===== config.mk =====
export PLATFORM = asap7
export DESIGN_NAME = prio_enc_drain
export DESIGN_NICKNAME = d
export VERILOG_FILES = /design/src/rtl/enc_pkg.sv /design/src/rtl/prio_pick.sv /design/src/rtl/prio_enc_drain.sv
export SDC_FILE = /design/constraint.sdc
export NUM_CORES = 1
export LEC_CHECK = 0
export BUFFER_PORTS_ARGS = -buffer_cell BUFx2_ASAP7_75t_R
export CAP_MARGIN = 20
export CORE_MARGIN = 2.5
export CORE_UTILIZATION = 45
export CORNER = BC
export DETAILED_ROUTE_END_ITERATION = 7
export PLACE_DENSITY_LB_ADDON = 0.12
export SLEW_MARGIN = 5
export SYNTH_ARGS = -nofsm -noshare
export SYNTH_HDL_FRONTEND = slang
export SYNTH_SLANG_ARGS = --single-unit

===== constraint.sdc =====
# times in ps, capacitances in fF
create_clock -name clk -period 425 [get_ports clk]
set_clock_uncertainty 10 [all_clocks]
set_input_delay 63.75 -clock clk [delete_from_list [all_inputs] [get_ports clk]]
set_output_delay 63.75 -clock clk [all_outputs]
set_load 1 [all_outputs]

===== src/rtl/enc_pkg.sv =====
// ---------------------------------------------------------------------------
// enc_pkg
// Shared definitions for the priority-encoder drain block:
//   - state_t / ST_IDLE / ST_DRAIN : FSM state encoding
//   - PRIO_MSB_FIRST / PRIO_LSB_FIRST : values for the MSB_FIRST parameter
//   - clog2() : elaboration-time ceil(log2(value)), used to size index ports
// ---------------------------------------------------------------------------
package enc_pkg;

   typedef logic [0:0] state_t;

   localparam state_t ST_IDLE  = 1'b0;
   localparam state_t ST_DRAIN = 1'b1;

   localparam int PRIO_MSB_FIRST = 1;
   localparam int PRIO_LSB_FIRST = 0;

   // Smallest r with 2**r >= value. Bounded loop so it stays a legal
   // constant function for every tool.
   function automatic int clog2(input int value);
      int r;
      r = 0;
      for (int i = 0; i < 31; i++) begin
         if ((32'sd1 <<< i) < value) r = i + 1;
      end
      return r;
   endfunction

endpackage : enc_pkg


===== src/rtl/prio_pick.sv =====
// ---------------------------------------------------------------------------
// prio_pick
// Purely combinational priority selector. Finds the highest (MSB_FIRST = 1)
// or lowest (MSB_FIRST = 0) set bit of vec.
//
// Parameters
//   N          number of request lines (2..64)
//   MSB_FIRST  1: highest set index wins, 0: lowest set index wins
//   W          index width, derived as clog2(N)
//
// Ports
//   vec     in   N  request vector
//   idx     out  W  binary index of the winning bit (0 when vec = 0)
//   onehot  out  N  one-hot mask of the winning bit (0 when vec = 0)
//   single  out  1  vec has exactly one bit set
// ---------------------------------------------------------------------------
module prio_pick
   import enc_pkg::*;
#(
   parameter  int N         = 8,
   parameter  int MSB_FIRST = PRIO_MSB_FIRST,
   localparam int W         = clog2(N)
) (
   input  logic [N-1:0] vec,
   output logic [W-1:0] idx,
   output logic [N-1:0] onehot,
   output logic         single
);

   logic found;

   always_comb begin
      idx    = '0;
      onehot = '0;
      found  = 1'b0;
      if (MSB_FIRST != 0) begin
         for (int i = N - 1; i >= 0; i--) begin
            if (vec[i] && !found) begin
               idx       = W'(i);
               onehot[i] = 1'b1;
               found     = 1'b1;
            end
         end
      end else begin
         for (int i = 0; i < N; i++) begin
            if (vec[i] && !found) begin
               idx       = W'(i);
               onehot[i] = 1'b1;
               found     = 1'b1;
            end
         end
      end
   end

   // Clearing the lowest set bit leaves zero exactly when one bit was set.
   assign single = (vec != '0) && ((vec & (vec - 1'b1)) == '0);

endmodule : prio_pick


===== src/rtl/prio_enc_drain.sv =====
// ---------------------------------------------------------------------------
// prio_enc_drain
// Accepts an N-bit request vector and drains it one set-bit index per beat,
// in priority order (highest index first when MSB_FIRST = 1, lowest first
// otherwise). An all-zero vector yields a single beat flagged out_zero.
// A new vector may be accepted on the final beat of the current one, so
// consecutive vectors stream with no bubble.
//
// Parameters
//   N          number of request lines (2..64)
//   MSB_FIRST  1: highest set index first, 0: lowest set index first
//   W          index width, derived as clog2(N)
//
// Ports
//   clk        in   1  clock, rising edge
//   rst_n      in   1  synchronous active-low reset
//   in_valid   in   1  in_vec offered
//   in_ready   out  1  in_vec accepted this cycle
//   in_vec     in   N  request vector
//   out_valid  out  1  beat outputs valid
//   out_ready  in   1  downstream consumes current beat
//   out_idx    out  W  selected index
//   out_last   out  1  final beat of the latched vector
//   out_zero   out  1  latched vector was all-zero
//
// state    | meaning
// ---------+-----------------------------------------------------------
// ST_IDLE  | nothing pending; in_ready = 1, out_valid = 0
// ST_DRAIN | pend holds remaining bits; one beat per out_ready cycle
// ---------------------------------------------------------------------------
module prio_enc_drain
   import enc_pkg::*;
#(
   parameter  int N         = 8,
   parameter  int MSB_FIRST = PRIO_MSB_FIRST,
   localparam int W         = clog2(N)
) (
   input  logic         clk,
   input  logic         rst_n,
   input  logic         in_valid,
   output logic         in_ready,
   input  logic [N-1:0] in_vec,
   output logic         out_valid,
   input  logic         out_ready,
   output logic [W-1:0] out_idx,
   output logic         out_last,
   output logic         out_zero
);

   state_t       state;
   logic [N-1:0] pend;

   logic [W-1:0] pick_idx;
   logic [N-1:0] pick_onehot;
   logic         pick_single;

   logic         in_xfer;
   logic         out_xfer;
   logic         pend_zero;
   logic         in_drain;

   prio_pick #(
      .N         (N),
      .MSB_FIRST (MSB_FIRST)
   ) u_pick (
      .vec    (pend),
      .idx    (pick_idx),
      .onehot (pick_onehot),
      .single (pick_single)
   );

   assign in_drain  = (state == ST_DRAIN);
   assign pend_zero = (pend == '0);

   // pend is 0 in IDLE, so the index decode is already 0 there; last/zero
   // must be qualified by the state so they read 0 out of reset.
   assign out_valid = in_drain;
   assign out_idx   = pick_idx;
   assign out_last  = in_drain && (pick_single || pend_zero);
   assign out_zero  = in_drain && pend_zero;

   // In DRAIN, accepting is only safe when the current beat empties pend.
   assign in_ready  = in_drain ? (out_ready && out_last) : 1'b1;

   assign in_xfer   = in_valid && in_ready;
   assign out_xfer  = out_valid && out_ready;

   always_ff @(posedge clk) begin
      if (!rst_n) begin
         state <= ST_IDLE;
         pend  <= '0;
      end else begin
         if (in_xfer) begin
            // Covers both the IDLE load and the back-to-back reload.
            state <= ST_DRAIN;
            pend  <= in_vec;
         end else if (out_xfer) begin
            pend <= pend & ~pick_onehot;
            if (out_last) state <= ST_IDLE;
         end
      end
   end

endmodule : prio_enc_drain


After elaboration in Yosys (flattened, before gate mapping)
Index checks and enable logic that the tools add are counted.
- register bits after elaboration: 9
- input port bits: 12
- output and inout port bits: 7
- logic and storage cells: 61
- add/subtract/negate cells: 1
- muxes and demuxes: 28
- bitwise gates (word level): 3
- reductions and logical operators: 27
- operators with widths (kind ; count):
    2-to-1 mux 3 bit ; 8
    2-to-1 mux 1 bit ; 18
    AND 8 bit ; 2
    logical NOT 8 bit ; 2
    2-to-1 mux 8 bit ; 2
    logical AND 1 bit ; 13
    inverter 8 bit ; 1
    nonzero test 8 bit ; 1
    subtractor 8 x 1 -> 8 bit, second input constant ; 1
    logical NOT 1 bit ; 7
    nonzero test 2 bit ; 2
    AND reduction 2 bit ; 1
    logical OR 1 bit ; 1

Longest topological paths before layout
Gate-level depths: netlist (run 1).
- depth after elaboration: 26
- mapped depth: 6
- gate-level depth less buffers: 5

Hierarchy
From an unflattened synthesis (run 1), not the netlist that was laid out.
- cells, all modules: 98
- area total of the unflattened synthesis: 10.600 um^2
- by module, submodules not included (module ; times used ; cells each ; area each (um^2)):
    prio_enc_drain ; 1 ; 64 ; 7.509
    prio_pick ; 1 ; 34 ; 3.091

Least setup slack after synthesis (run 1)
Ideal clock, no wire load.
- kind: register to output
- start point: register pend[2]
- end point: output out_last
- arrival: 136.2 ps
- setup slack: 215.1 ps
- cell stages (with the launch flop): 6
- path buffers: 1
- path through: DFFHQNx1 BUFx6f AND4x2 AO21x1 AO22x1 AND3x1
- longest elaborated chain between the ends: 6
- elaborated cells between the ends (all ways): 8
- those cells by class: 1 x add/sub; 1 x bitwise; 6 x reduce/logical
- ends and longest elaborated chain (item ; line ; RTL):
    from (decl) ; prio_enc_drain.sv:51 ; logic [N-1:0] pend;
    from (signal assigned) ; prio_enc_drain.sv:96 ; pend <= in_vec;
    from (signal assigned) ; prio_enc_drain.sv:98 ; pend <= pend & ~pick_onehot;
    subtractor 8 x 1 -> 8 bit ; prio_pick.sv:56 ; assign single = (vec != '0) && ((vec & (vec - 1'b1)) == '0);
    AND 8 bit ; prio_pick.sv:56 ;
    logical NOT 8 bit ; prio_pick.sv:56 ;
    logical AND 1 bit ; prio_pick.sv:56 ;
    logical OR 1 bit * ; prio_enc_drain.sv:79 ; assign out_last = in_drain && (pick_single || pend_zero);
    logical AND 1 bit * ; prio_enc_drain.sv:79 ;
    to (decl) ; prio_enc_drain.sv:46 ; output logic out_last,
Mark *: on every way between the ends. The rest lies on a longest branch, timed or not.

Worst setup path after layout (run 1)
- start point: register pend[2]
- end point: output in_ready
- longest elaborated chain between the ends: 8
- elaborated cells between the ends (all ways): 10
- those cells by class: 1 x add/sub; 1 x mux; 1 x bitwise; 7 x reduce/logical
- ends and longest elaborated chain (item ; line ; RTL):
    subtractor 8 x 1 -> 8 bit ; prio_pick.sv:56 ;
    AND 8 bit ; prio_pick.sv:56 ;
    logical NOT 8 bit ; prio_pick.sv:56 ;
    logical AND 1 bit ; prio_pick.sv:56 ;
    logical OR 1 bit * ; prio_enc_drain.sv:79 ;
    logical AND 1 bit * ; prio_enc_drain.sv:79 ;
    logical AND 1 bit * ; prio_enc_drain.sv:83 ; assign in_ready = in_drain ? (out_ready && out_last) : 1'b1;
    2-to-1 mux 1 bit * ; prio_enc_drain.sv:83 ;
    to (decl) ; prio_enc_drain.sv:41 ; output logic in_ready,
Marked as above.

==> flow_summary.json, run 1 <==
{
  "instances_no_fill": 130,
  "cts.repair.resized": 0,
  "ys_warn_count": 1,
  "yosysTopAreaCellShare_pct": 27.8,
  "r2r_end": "pend[1]",
  "ant_nets": 0,
  "critical_path_required_ps": 351,
  "route.vias.total": 803,
  "synth_cell_types": 22,
  "dp_cells": 126,
  "holdCritPathClass": "register to register",
  "hold_ws_ps": 39.3,
  "cts_sinks": 9,
  "drc": 0,
  "reg2reg_slack_ps": 225,
  "avgSynthCellArea_um2": 0.121,
  "finalHoldViolations": 0,
  "dp_hpwl_um": 180,
  "fin_setup_tns_ps": 0,
  "p_clk_share_pct": 32.1,
  "p_total_mw": 0.119,
  "netlist_instances": 78,
  "rsz0062_at_grt": "false",
  "cp-end-kind": "output pin",
  "setup_violations": 0,
  "hold_end": "pend[0]",
  "antenna-diode-count": 0,
  "cts.clk_slew.worst_paths_ps": 15,
  "start_kind": "register",
  "power_leakage_nw": 7.04,
  "fin_ws_ps": 160,
  "io-pin-count": 19,
  "drive_above_1_share_pct": 44.9,
  "worst-r2r-cell-count": 5,
  "crit_family": "compound AO/OA/AOI/OAI gates",
  "min_path_cells": 1,
  "final_util_pct": 60.8,
  "arrival_ps": 191,
  "ir_drop_v": 0.00404,
  "period_share_pct": 62.3,
  "max_slew.worst_pin.slew_ps": 45.3,
  "nNetsFinal": 111,
  "yosys.area.top_type": "DFFHQNx1",
  "switching_share_pct": 30.9,
  "place.gp.congestion": 0.480,
  "critPathSlowestCell": "DFFHQNx1",
  "holdCritStartpoint": "pend[0]",
  "power_switching_mw": 0.0367,
  "area_delta_synth_final_pct": 26.3,
  "syn-num-nets": 90,
  "ctsHtreeMaxLevel": 1,
  "worst_slew_margin_rel_pct": 85.8,
  "die_area_um2": 91.7,
  "period_needed_ps": 265,
  "die_width_um": 9.58,
  "grt_overflow": 0,
  "critical_path.cell_chain": "AND4x2 > AO21x1 > AO22x1 > AO21x1 > BUFx2",
  "slew_viol_final": 0,
  "synth_commonest_cells": "AND3x1, INVx1, DFFHQNx1, AND2x2, AO21x1",
  "status": "complete, no violations",
  "share_comb_of_total_power_pct": 33.9,
  "root_buffer": "BUFx2",
  "initial_core_util_pct": 48.1,
  "drt-vias-per-instance": 6.18,
  "grt_pass1_wl_um": 349,
  "cp_slowest_stage_delay_ps": 56,
  "cts_setup_buffers": 0,
  "yosys.cell_count.top_type": "AND3x1",
  "cts_tree": "built",
  "p_int_mw": 0.0820,
  "grt_max_degree": 11,
  "gr-usage-all-layers_pct": 3.03,
  "wirelength_um": 223,
  "async_flop_share_pct": 0,
  "multiInputGateArea_um2": 6.11,
  "seqPwrFrac_pct": 34.0,
  "wire_per_inst_um": 1.72,
  "clock.fmax_mhz": 3780,
  "drv_cap": 0,
  "firstDrtPassIters": 2,
  "path_max_fanout": 7,
  "fillers": 127,
  "worstReg2RegStart": "pend[2]",
  "synth_area_um2": 9.43,
  "row_count": 16,
  "grt_pass1_vias": 755,
  "regArea_um2": 2.62,
  "yosysSeqAreaShare_pct": 27.8,
  "fin_area_um2": 11.9,
  "path_common_cell": "AO21x1",
  "port_buffers": 18,
  "numCtsBuffers": 3,
  "synth_seq_cells": 9,
  "place_area_um2": 11.5,
  "yosys_most_used_dff": "DFFHQNx1",
  "path_class": "register to output pin",
  "die-height_um": 9.58,
  "max-clock-path-buffers": 2,
  "cts_hold_buf": 0,
  "pre_cts_slack_ps": 195,
  "power.density_nw_per_um2": 9970,
  "drtIter0Drc": 36,
  "ys_top_cells_by_area": "DFFHQNx1, AND3x1, AO221x2, AND2x2, AO21x1",
  "clk_latency_ps": 30,
  "crit_buf_inv": 1,
  "core_um2": 19.6
}
[registers in the layout (all words and copies together), names as in the netlist]
register	count
pend	8
out_valid	1
[power groups by stage]
stage / clock, mW / combinational [mW] / sequential [mW]
2_1_floorplan: 0 / 0.0318 / 0.0404
3_3_place_gp: 0 / 0.0405 / 0.0413
3_5_place_dp: 0 / 0.0404 / 0.0413
4_1_cts: 0.0383 / 0.0406 / 0.0403
5_1_grt: 0.0390 / 0.0424 / 0.0406
6_report: 0.0381 / 0.0403 / 0.0404
[how the worst max path moves through the flow]
stage,start,endpoint,cells after the start
floorplan,pend[2],out_last,5
global placement,pend[2],in_ready,5
detailed placement,pend[2],out_last,5
CTS,pend[2],out_last,5
global route,pend[2],out_last,5
finish,pend[2],in_ready,5
[cells in the final DEF (no fill, tap or decap), drive strengths merged]
master  synthesis  layout
AND4            2       2
AO221           6       6
INV            11      11
AO31            1       1
OAI22           1       1
DFFHQN          9       9
OA21            1       1
AO22            2       2
NAND2           4       4
AND3           14      14
BUF             2      22
AO21            7       7
AO32            2       2
OA211           3       3
AOI221          1       1
MAJ             2       2
NOR2            1       1
AOI21           2       2
AND2            7       7
[worst register-to-register path, stage delays in order, from the launching register on]
cell	delay, ps
DFFHQNx1	56
AND4x2	34
AO32x2	25
AO31x2	30
AND3x1	23
AO221x2	16
[kinds of logic after synthesis]
family                     share of synthesized area [%]
and+or+nand+nor                                     26.4
adders and majority gates                           2.78
AOI/OAI and AO/OA                                   35.5
buffers and inverters                               7.42
DFF                                                 27.8
[final cells by class]
type / count / area share, %
multi-input combinational: 56 / 51.3
clock buffer: 4 / 3.79
timing repair buffer: 18 / 11.0
sequential: 9 / 22.0
inverter: 11 / 4.04
tap: 32 / 7.83
[layer usage]
layer | routed length, um | track usage [%] | part of all wire, %
M3 | 97 | 5.20 | 43
M7 | 0 | 0 | 0
M4 | 39 | 3.20 | 17
M2 | 81 | 6.13 | 36
M5 | 4 | 0.456 | 1.8
M6 | 0 | 0 | 0
No activity file was read; power rests on OpenSTA's default activity.
==> run 2: changes to the inputs <==
Clock period 425 ps to 270 ps, I/O delays scaled along.
==> flow_summary.json, run 2 (synthesized netlist as in run 1, its figures left out) <==
{
  "grt_overflow": 0,
  "routed.top_layer": "M5",
  "period_needed_ps": 242,
  "largest_register": "pend",
  "fin_ws_ps": 28.5,
  "place.gp.congestion": 0.483,
  "power.density_nw_per_um2": 14100,
  "max_slew.worst_pin.slew_ps": 45.4,
  "m4_length_um": 39,
  "gr-usage-all-layers_pct": 3.17,
  "root_buffer": "BUFx2",
  "cp_slowest_stage_delay_ps": 55,
  "cts_setup_buffers": 0,
  "slew_viol_final": 0,
  "rsz0062_at_grt": "false",
  "dp_hpwl_um": 186,
  "critPathSlowestCell": "DFFHQNx1",
  "setup_violations": 0,
  "clk_latency_ps": 29,
  "cp-end-kind": "output pin",
  "critical_path_required_ps": 220,
  "grt_max_degree": 11,
  "pre_cts_slack_ps": 62.1,
  "initial_core_util_pct": 48.1,
  "cts_hold_buf": 0,
  "nNetsFinal": 111,
  "drv_cap": 0,
  "firstDrtPassIters": 2,
  "multiInputGateArea_um2": 6.11,
  "hold_ws_ps": 18.5,
  "antenna-diode-count": 0,
  "layout_common_cells": "BUFx2, AND3x1, INVx1, DFFHQNx1",
  "crit_family": "compound AO/OA/AOI/OAI gates",
  "drt-vias-per-instance": 6.08,
  "cts_sinks": 9,
  "cts.repair.resized": 0,
  "die_width_um": 9.58,
  "worst_slew_margin_rel_pct": 85.8,
  "dp_cells": 126,
  "finalHoldViolations": 0,
  "power_leakage_nw": 6.86,
  "drive_above_1_share_pct": 44.9,
  "drtIter0Drc": 47,
  "core_um2": 19.6,
  "p_clk_share_pct": 23.0,
  "wl_m2_um": 88,
  "ctsHtreeMaxLevel": 1,
  "critical_path.cell_chain": "AND4x2 > AO21x1 > AO22x1 > AO21x1 > BUFx2",
  "share_comb_of_total_power_pct": 38.5,
  "cts_tree": "built",
  "drc": 0,
  "die_area_um2": 91.7,
  "ant_nets": 0,
  "wirelength_um": 229,
  "layout_commonest_cell": "BUFx2",
  "numCtsBuffers": 3,
  "path_common_cell": "AO21x1",
  "path_class": "register to output pin",
  "p_int_mw": 0.109,
  "power_switching_mw": 0.0561,
  "path_max_fanout": 7,
  "wl_m3_um": 95,
  "ir_drop_v": 0.00331,
  "period_share_pct": 89.5,
  "cts.clk_slew.worst_paths_ps": 14,
  "start_kind": "register",
  "largest_reg_flops": 8,
  "wire_per_inst_um": 1.76,
  "p_total_mw": 0.165,
  "status": "complete, no violations",
  "grt_pass1_vias": 778,
  "fillers": 124,
  "seqPwrFrac_pct": 38.5,
  "route.vias.total": 790,
  "io-pin-count": 19,
  "regArea_um2": 2.62,
  "area_delta_synth_final_pct": 24.6,
  "die-height_um": 9.58,
  "port_buffers": 18,
  "clock.fmax_mhz": 4140,
  "instances_no_fill": 130,
  "arrival_ps": 191,
  "row_count": 16,
  "grt_pass1_wl_um": 368,
  "holdCritPathClass": "primary input to register",
  "crit_buf_inv": 1,
  "fin_setup_tns_ps": 0,
  "max-clock-path-buffers": 2,
  "switching_share_pct": 33.9
}
[run 2: power by group through the flow]
stage	clock network, mW	logic (mW)	registers [mW]
6_report	0.0380	0.0636	0.0636
5_1_grt	0.0399	0.0671	0.0639
4_1_cts	0.0384	0.0643	0.0635
3_5_place_dp	0	0.0640	0.0651
3_3_place_gp	0	0.0636	0.0650
2_1_floorplan	0	0.0501	0.0636
[run 2: worst reg2reg max path, delay by kind of cell (launching register included)]
kind	cells	stage delay [ps]
AOI/OAI and AO/OA	3	72
and+or+nand+nor	2	57
DFF	1	55
[run 2: worst paths after layout]
kind	from	to	slack [ps]	depth (start not counted)
hold reg to reg	pend[0]	pend[0]	39	1
setup / recovery	pend[2]	in_ready	28	5
hold / removal	in_vec[6]	pend[6]	18	2
setup reg to reg	pend[2]	pend[5]	70	5
[run 2: final cells by class]
type,instances,area share (%)
Sequential cell,9,22.3
Tap cell,32,7.94
Timing Repair Buffer,18,11.2
Inverter,11,4.09
Clock buffer,4,2.48
Multi-Input combinational cell,56,52.0
[run 2: through the flow]
step | utilization, % | area [um^2]
6_report | 60.0 | 11.8
5_1_grt | 60.0 | 11.8
4_1_cts | 60.0 | 11.8
3_5_place_dp | 58.5 | 11.5
3_3_place_gp | 58.5 | 11.5
2_1_floorplan | - | 9.43
[run 2: per-layer routing]
layer	up-vias	track usage [%]
M5	0	1.00
M4	8	2.84
M6	0	0
M1	331	-
M3	43	5.20
M2	408	6.71
M7	-	0
==> run 3: changes to the inputs <==
Settings changed: CELL_PAD_IN_SITES_DETAIL_PLACEMENT set to 1, CELL_PAD_IN_SITES_GLOBAL_PLACEMENT set to 1, CORE_UTILIZATION 45 to 39.
==> flow_summary.json, run 3 (synthesized netlist as in run 1, its figures left out) <==
{
  "status": "complete, no violations",
  "crit_family": "compound AO/OA/AOI/OAI gates",
  "ant_nets": 0,
  "wirelength_um": 245,
  "critical_path.cell_chain": "AND4x2 > AO21x1 > AO22x1 > AO21x1 > BUFx2",
  "cts_tree": "built",
  "dp_cells": 128,
  "finalHoldViolations": 0,
  "die_area_um2": 98.4,
  "area_delta_synth_final_pct": 25.2,
  "cts_setup_buffers": 0,
  "largest_reg_flops": 8,
  "grt_pass1_wl_um": 391,
  "final_util_pct": 52.9,
  "cts_hold_buf": 0,
  "cts_sinks": 9,
  "core_um2": 22.3,
  "max_slew.worst_pin.slew_ps": 44.6,
  "max-clock-path-buffers": 2,
  "wire_per_inst_um": 1.86,
  "path_class": "register to output pin",
  "cp-end-kind": "output pin",
  "switching_share_pct": 34.7,
  "ir_drop_v": 0.00429,
  "rsz0062_at_grt": "false",
  "grt_pass1_vias": 847,
  "p_int_mw": 0.109,
  "place.gp.congestion": 0.477,
  "reg2reg_slack_ps": 68,
  "drt-vias-per-instance": 6.57,
  "crit_buf_inv": 1,
  "drc": 0,
  "clk_latency_ps": 29,
  "row_count": 17,
  "port_buffers": 18,
  "path_common_cell": "AO21x1",
  "critical_path_required_ps": 220,
  "power.density_nw_per_um2": 14100,
  "worst_slew_margin_rel_pct": 86.1,
  "root_buffer": "BUFx2",
  "dp_hpwl_um": 206,
  "die-height_um": 9.92,
  "initial_core_util_pct": 42.3,
  "largest_register": "pend",
  "holdCritPathClass": "primary input to register",
  "grt_overflow": 0,
  "arrival_ps": 191,
  "seqPwrFrac_pct": 38.1,
  "slew_viol_final": 0,
  "place_area_um2": 11.5,
  "drv_cap": 0,
  "period_share_pct": 89.3,
  "p_clk_share_pct": 23.5,
  "numCtsBuffers": 3,
  "drive_above_1_share_pct": 44.9,
  "period_needed_ps": 241,
  "cts.clk_slew.worst_paths_ps": 15,
  "die_width_um": 9.92,
  "fin_setup_tns_ps": 0,
  "critPathSlowestCell": "DFFHQNx1",
  "firstDrtPassIters": 2,
  "cp_slowest_stage_delay_ps": 55,
  "power_switching_mw": 0.0579,
  "layout_common_cells": "BUFx2, AND3x1, INVx1, DFFHQNx1",
  "share_comb_of_total_power_pct": 38.5,
  "p_total_mw": 0.167,
  "setup_violations": 0,
  "gr-usage-all-layers_pct": 3.10,
  "fin_area_um2": 11.8,
  "cts.repair.resized": 0,
  "instances_no_fill": 132,
  "grt_max_degree": 11,
  "fillers": 173,
  "ctsHtreeMaxLevel": 1,
  "start_kind": "register",
  "power_leakage_nw": 6.86,
  "clock.fmax_mhz": 4150,
  "route.vias.total": 867,
  "antenna-diode-count": 0,
  "io-pin-count": 19,
  "layout_commonest_cell": "BUFx2",
  "drtIter0Drc": 20,
  "nNetsFinal": 111,
  "path_max_fanout": 7
}
-- run 3: per-layer routing --
metal	routed length, um	GRT usage, %	vias to the layer above
M1	-	-	331
M2	82	5.43	473
M3	124	6.42	45
M4	19	1.68	18
M5	18	1.57	0
M6	0	0	0
M7	0	0	-
-- run 3: area by class of cell --
cell class,instances,area [um^2],area share (%)
multi-input cells,56,6.11,51.7
flip-flops and latches,9,2.62,22.2
repair buffers,18,1.31,11.1
well taps,34,0.991,8.40
inverters,11,0.481,4.07
clock buffers,4,0.292,2.47
-- run 3: metrics by stage --
step	setup WS (ps)	hold WS (ps)
after global routing	22.5	17.6
after global placement	64.1	38.5
final	29.0	18.0
after CTS	28.9	17.7
after detailed placement	62.7	39.7
after floorplan	77.2	32.2
-- run 3: power groups by stage --
stage	clock network (mW)	logic (mW)	registers, mW
after floorplan	0	0.0501	0.0636
after global routing	0.0408	0.0674	0.0640
after CTS	0.0392	0.0649	0.0636
after detailed placement	0	0.0647	0.0652
final	0.0392	0.0643	0.0636
after global placement	0	0.0643	0.0651
-- run 3: path summary, 6_finish.rpt --
kind                            startpoint       end  cells after the start
worst max-delay path               pend[2]  in_ready                      5
worst min-delay path             in_vec[6]   pend[6]                      2
worst max register to register     pend[2]   pend[5]                      5
worst min register to register     pend[0]   pend[0]                      1
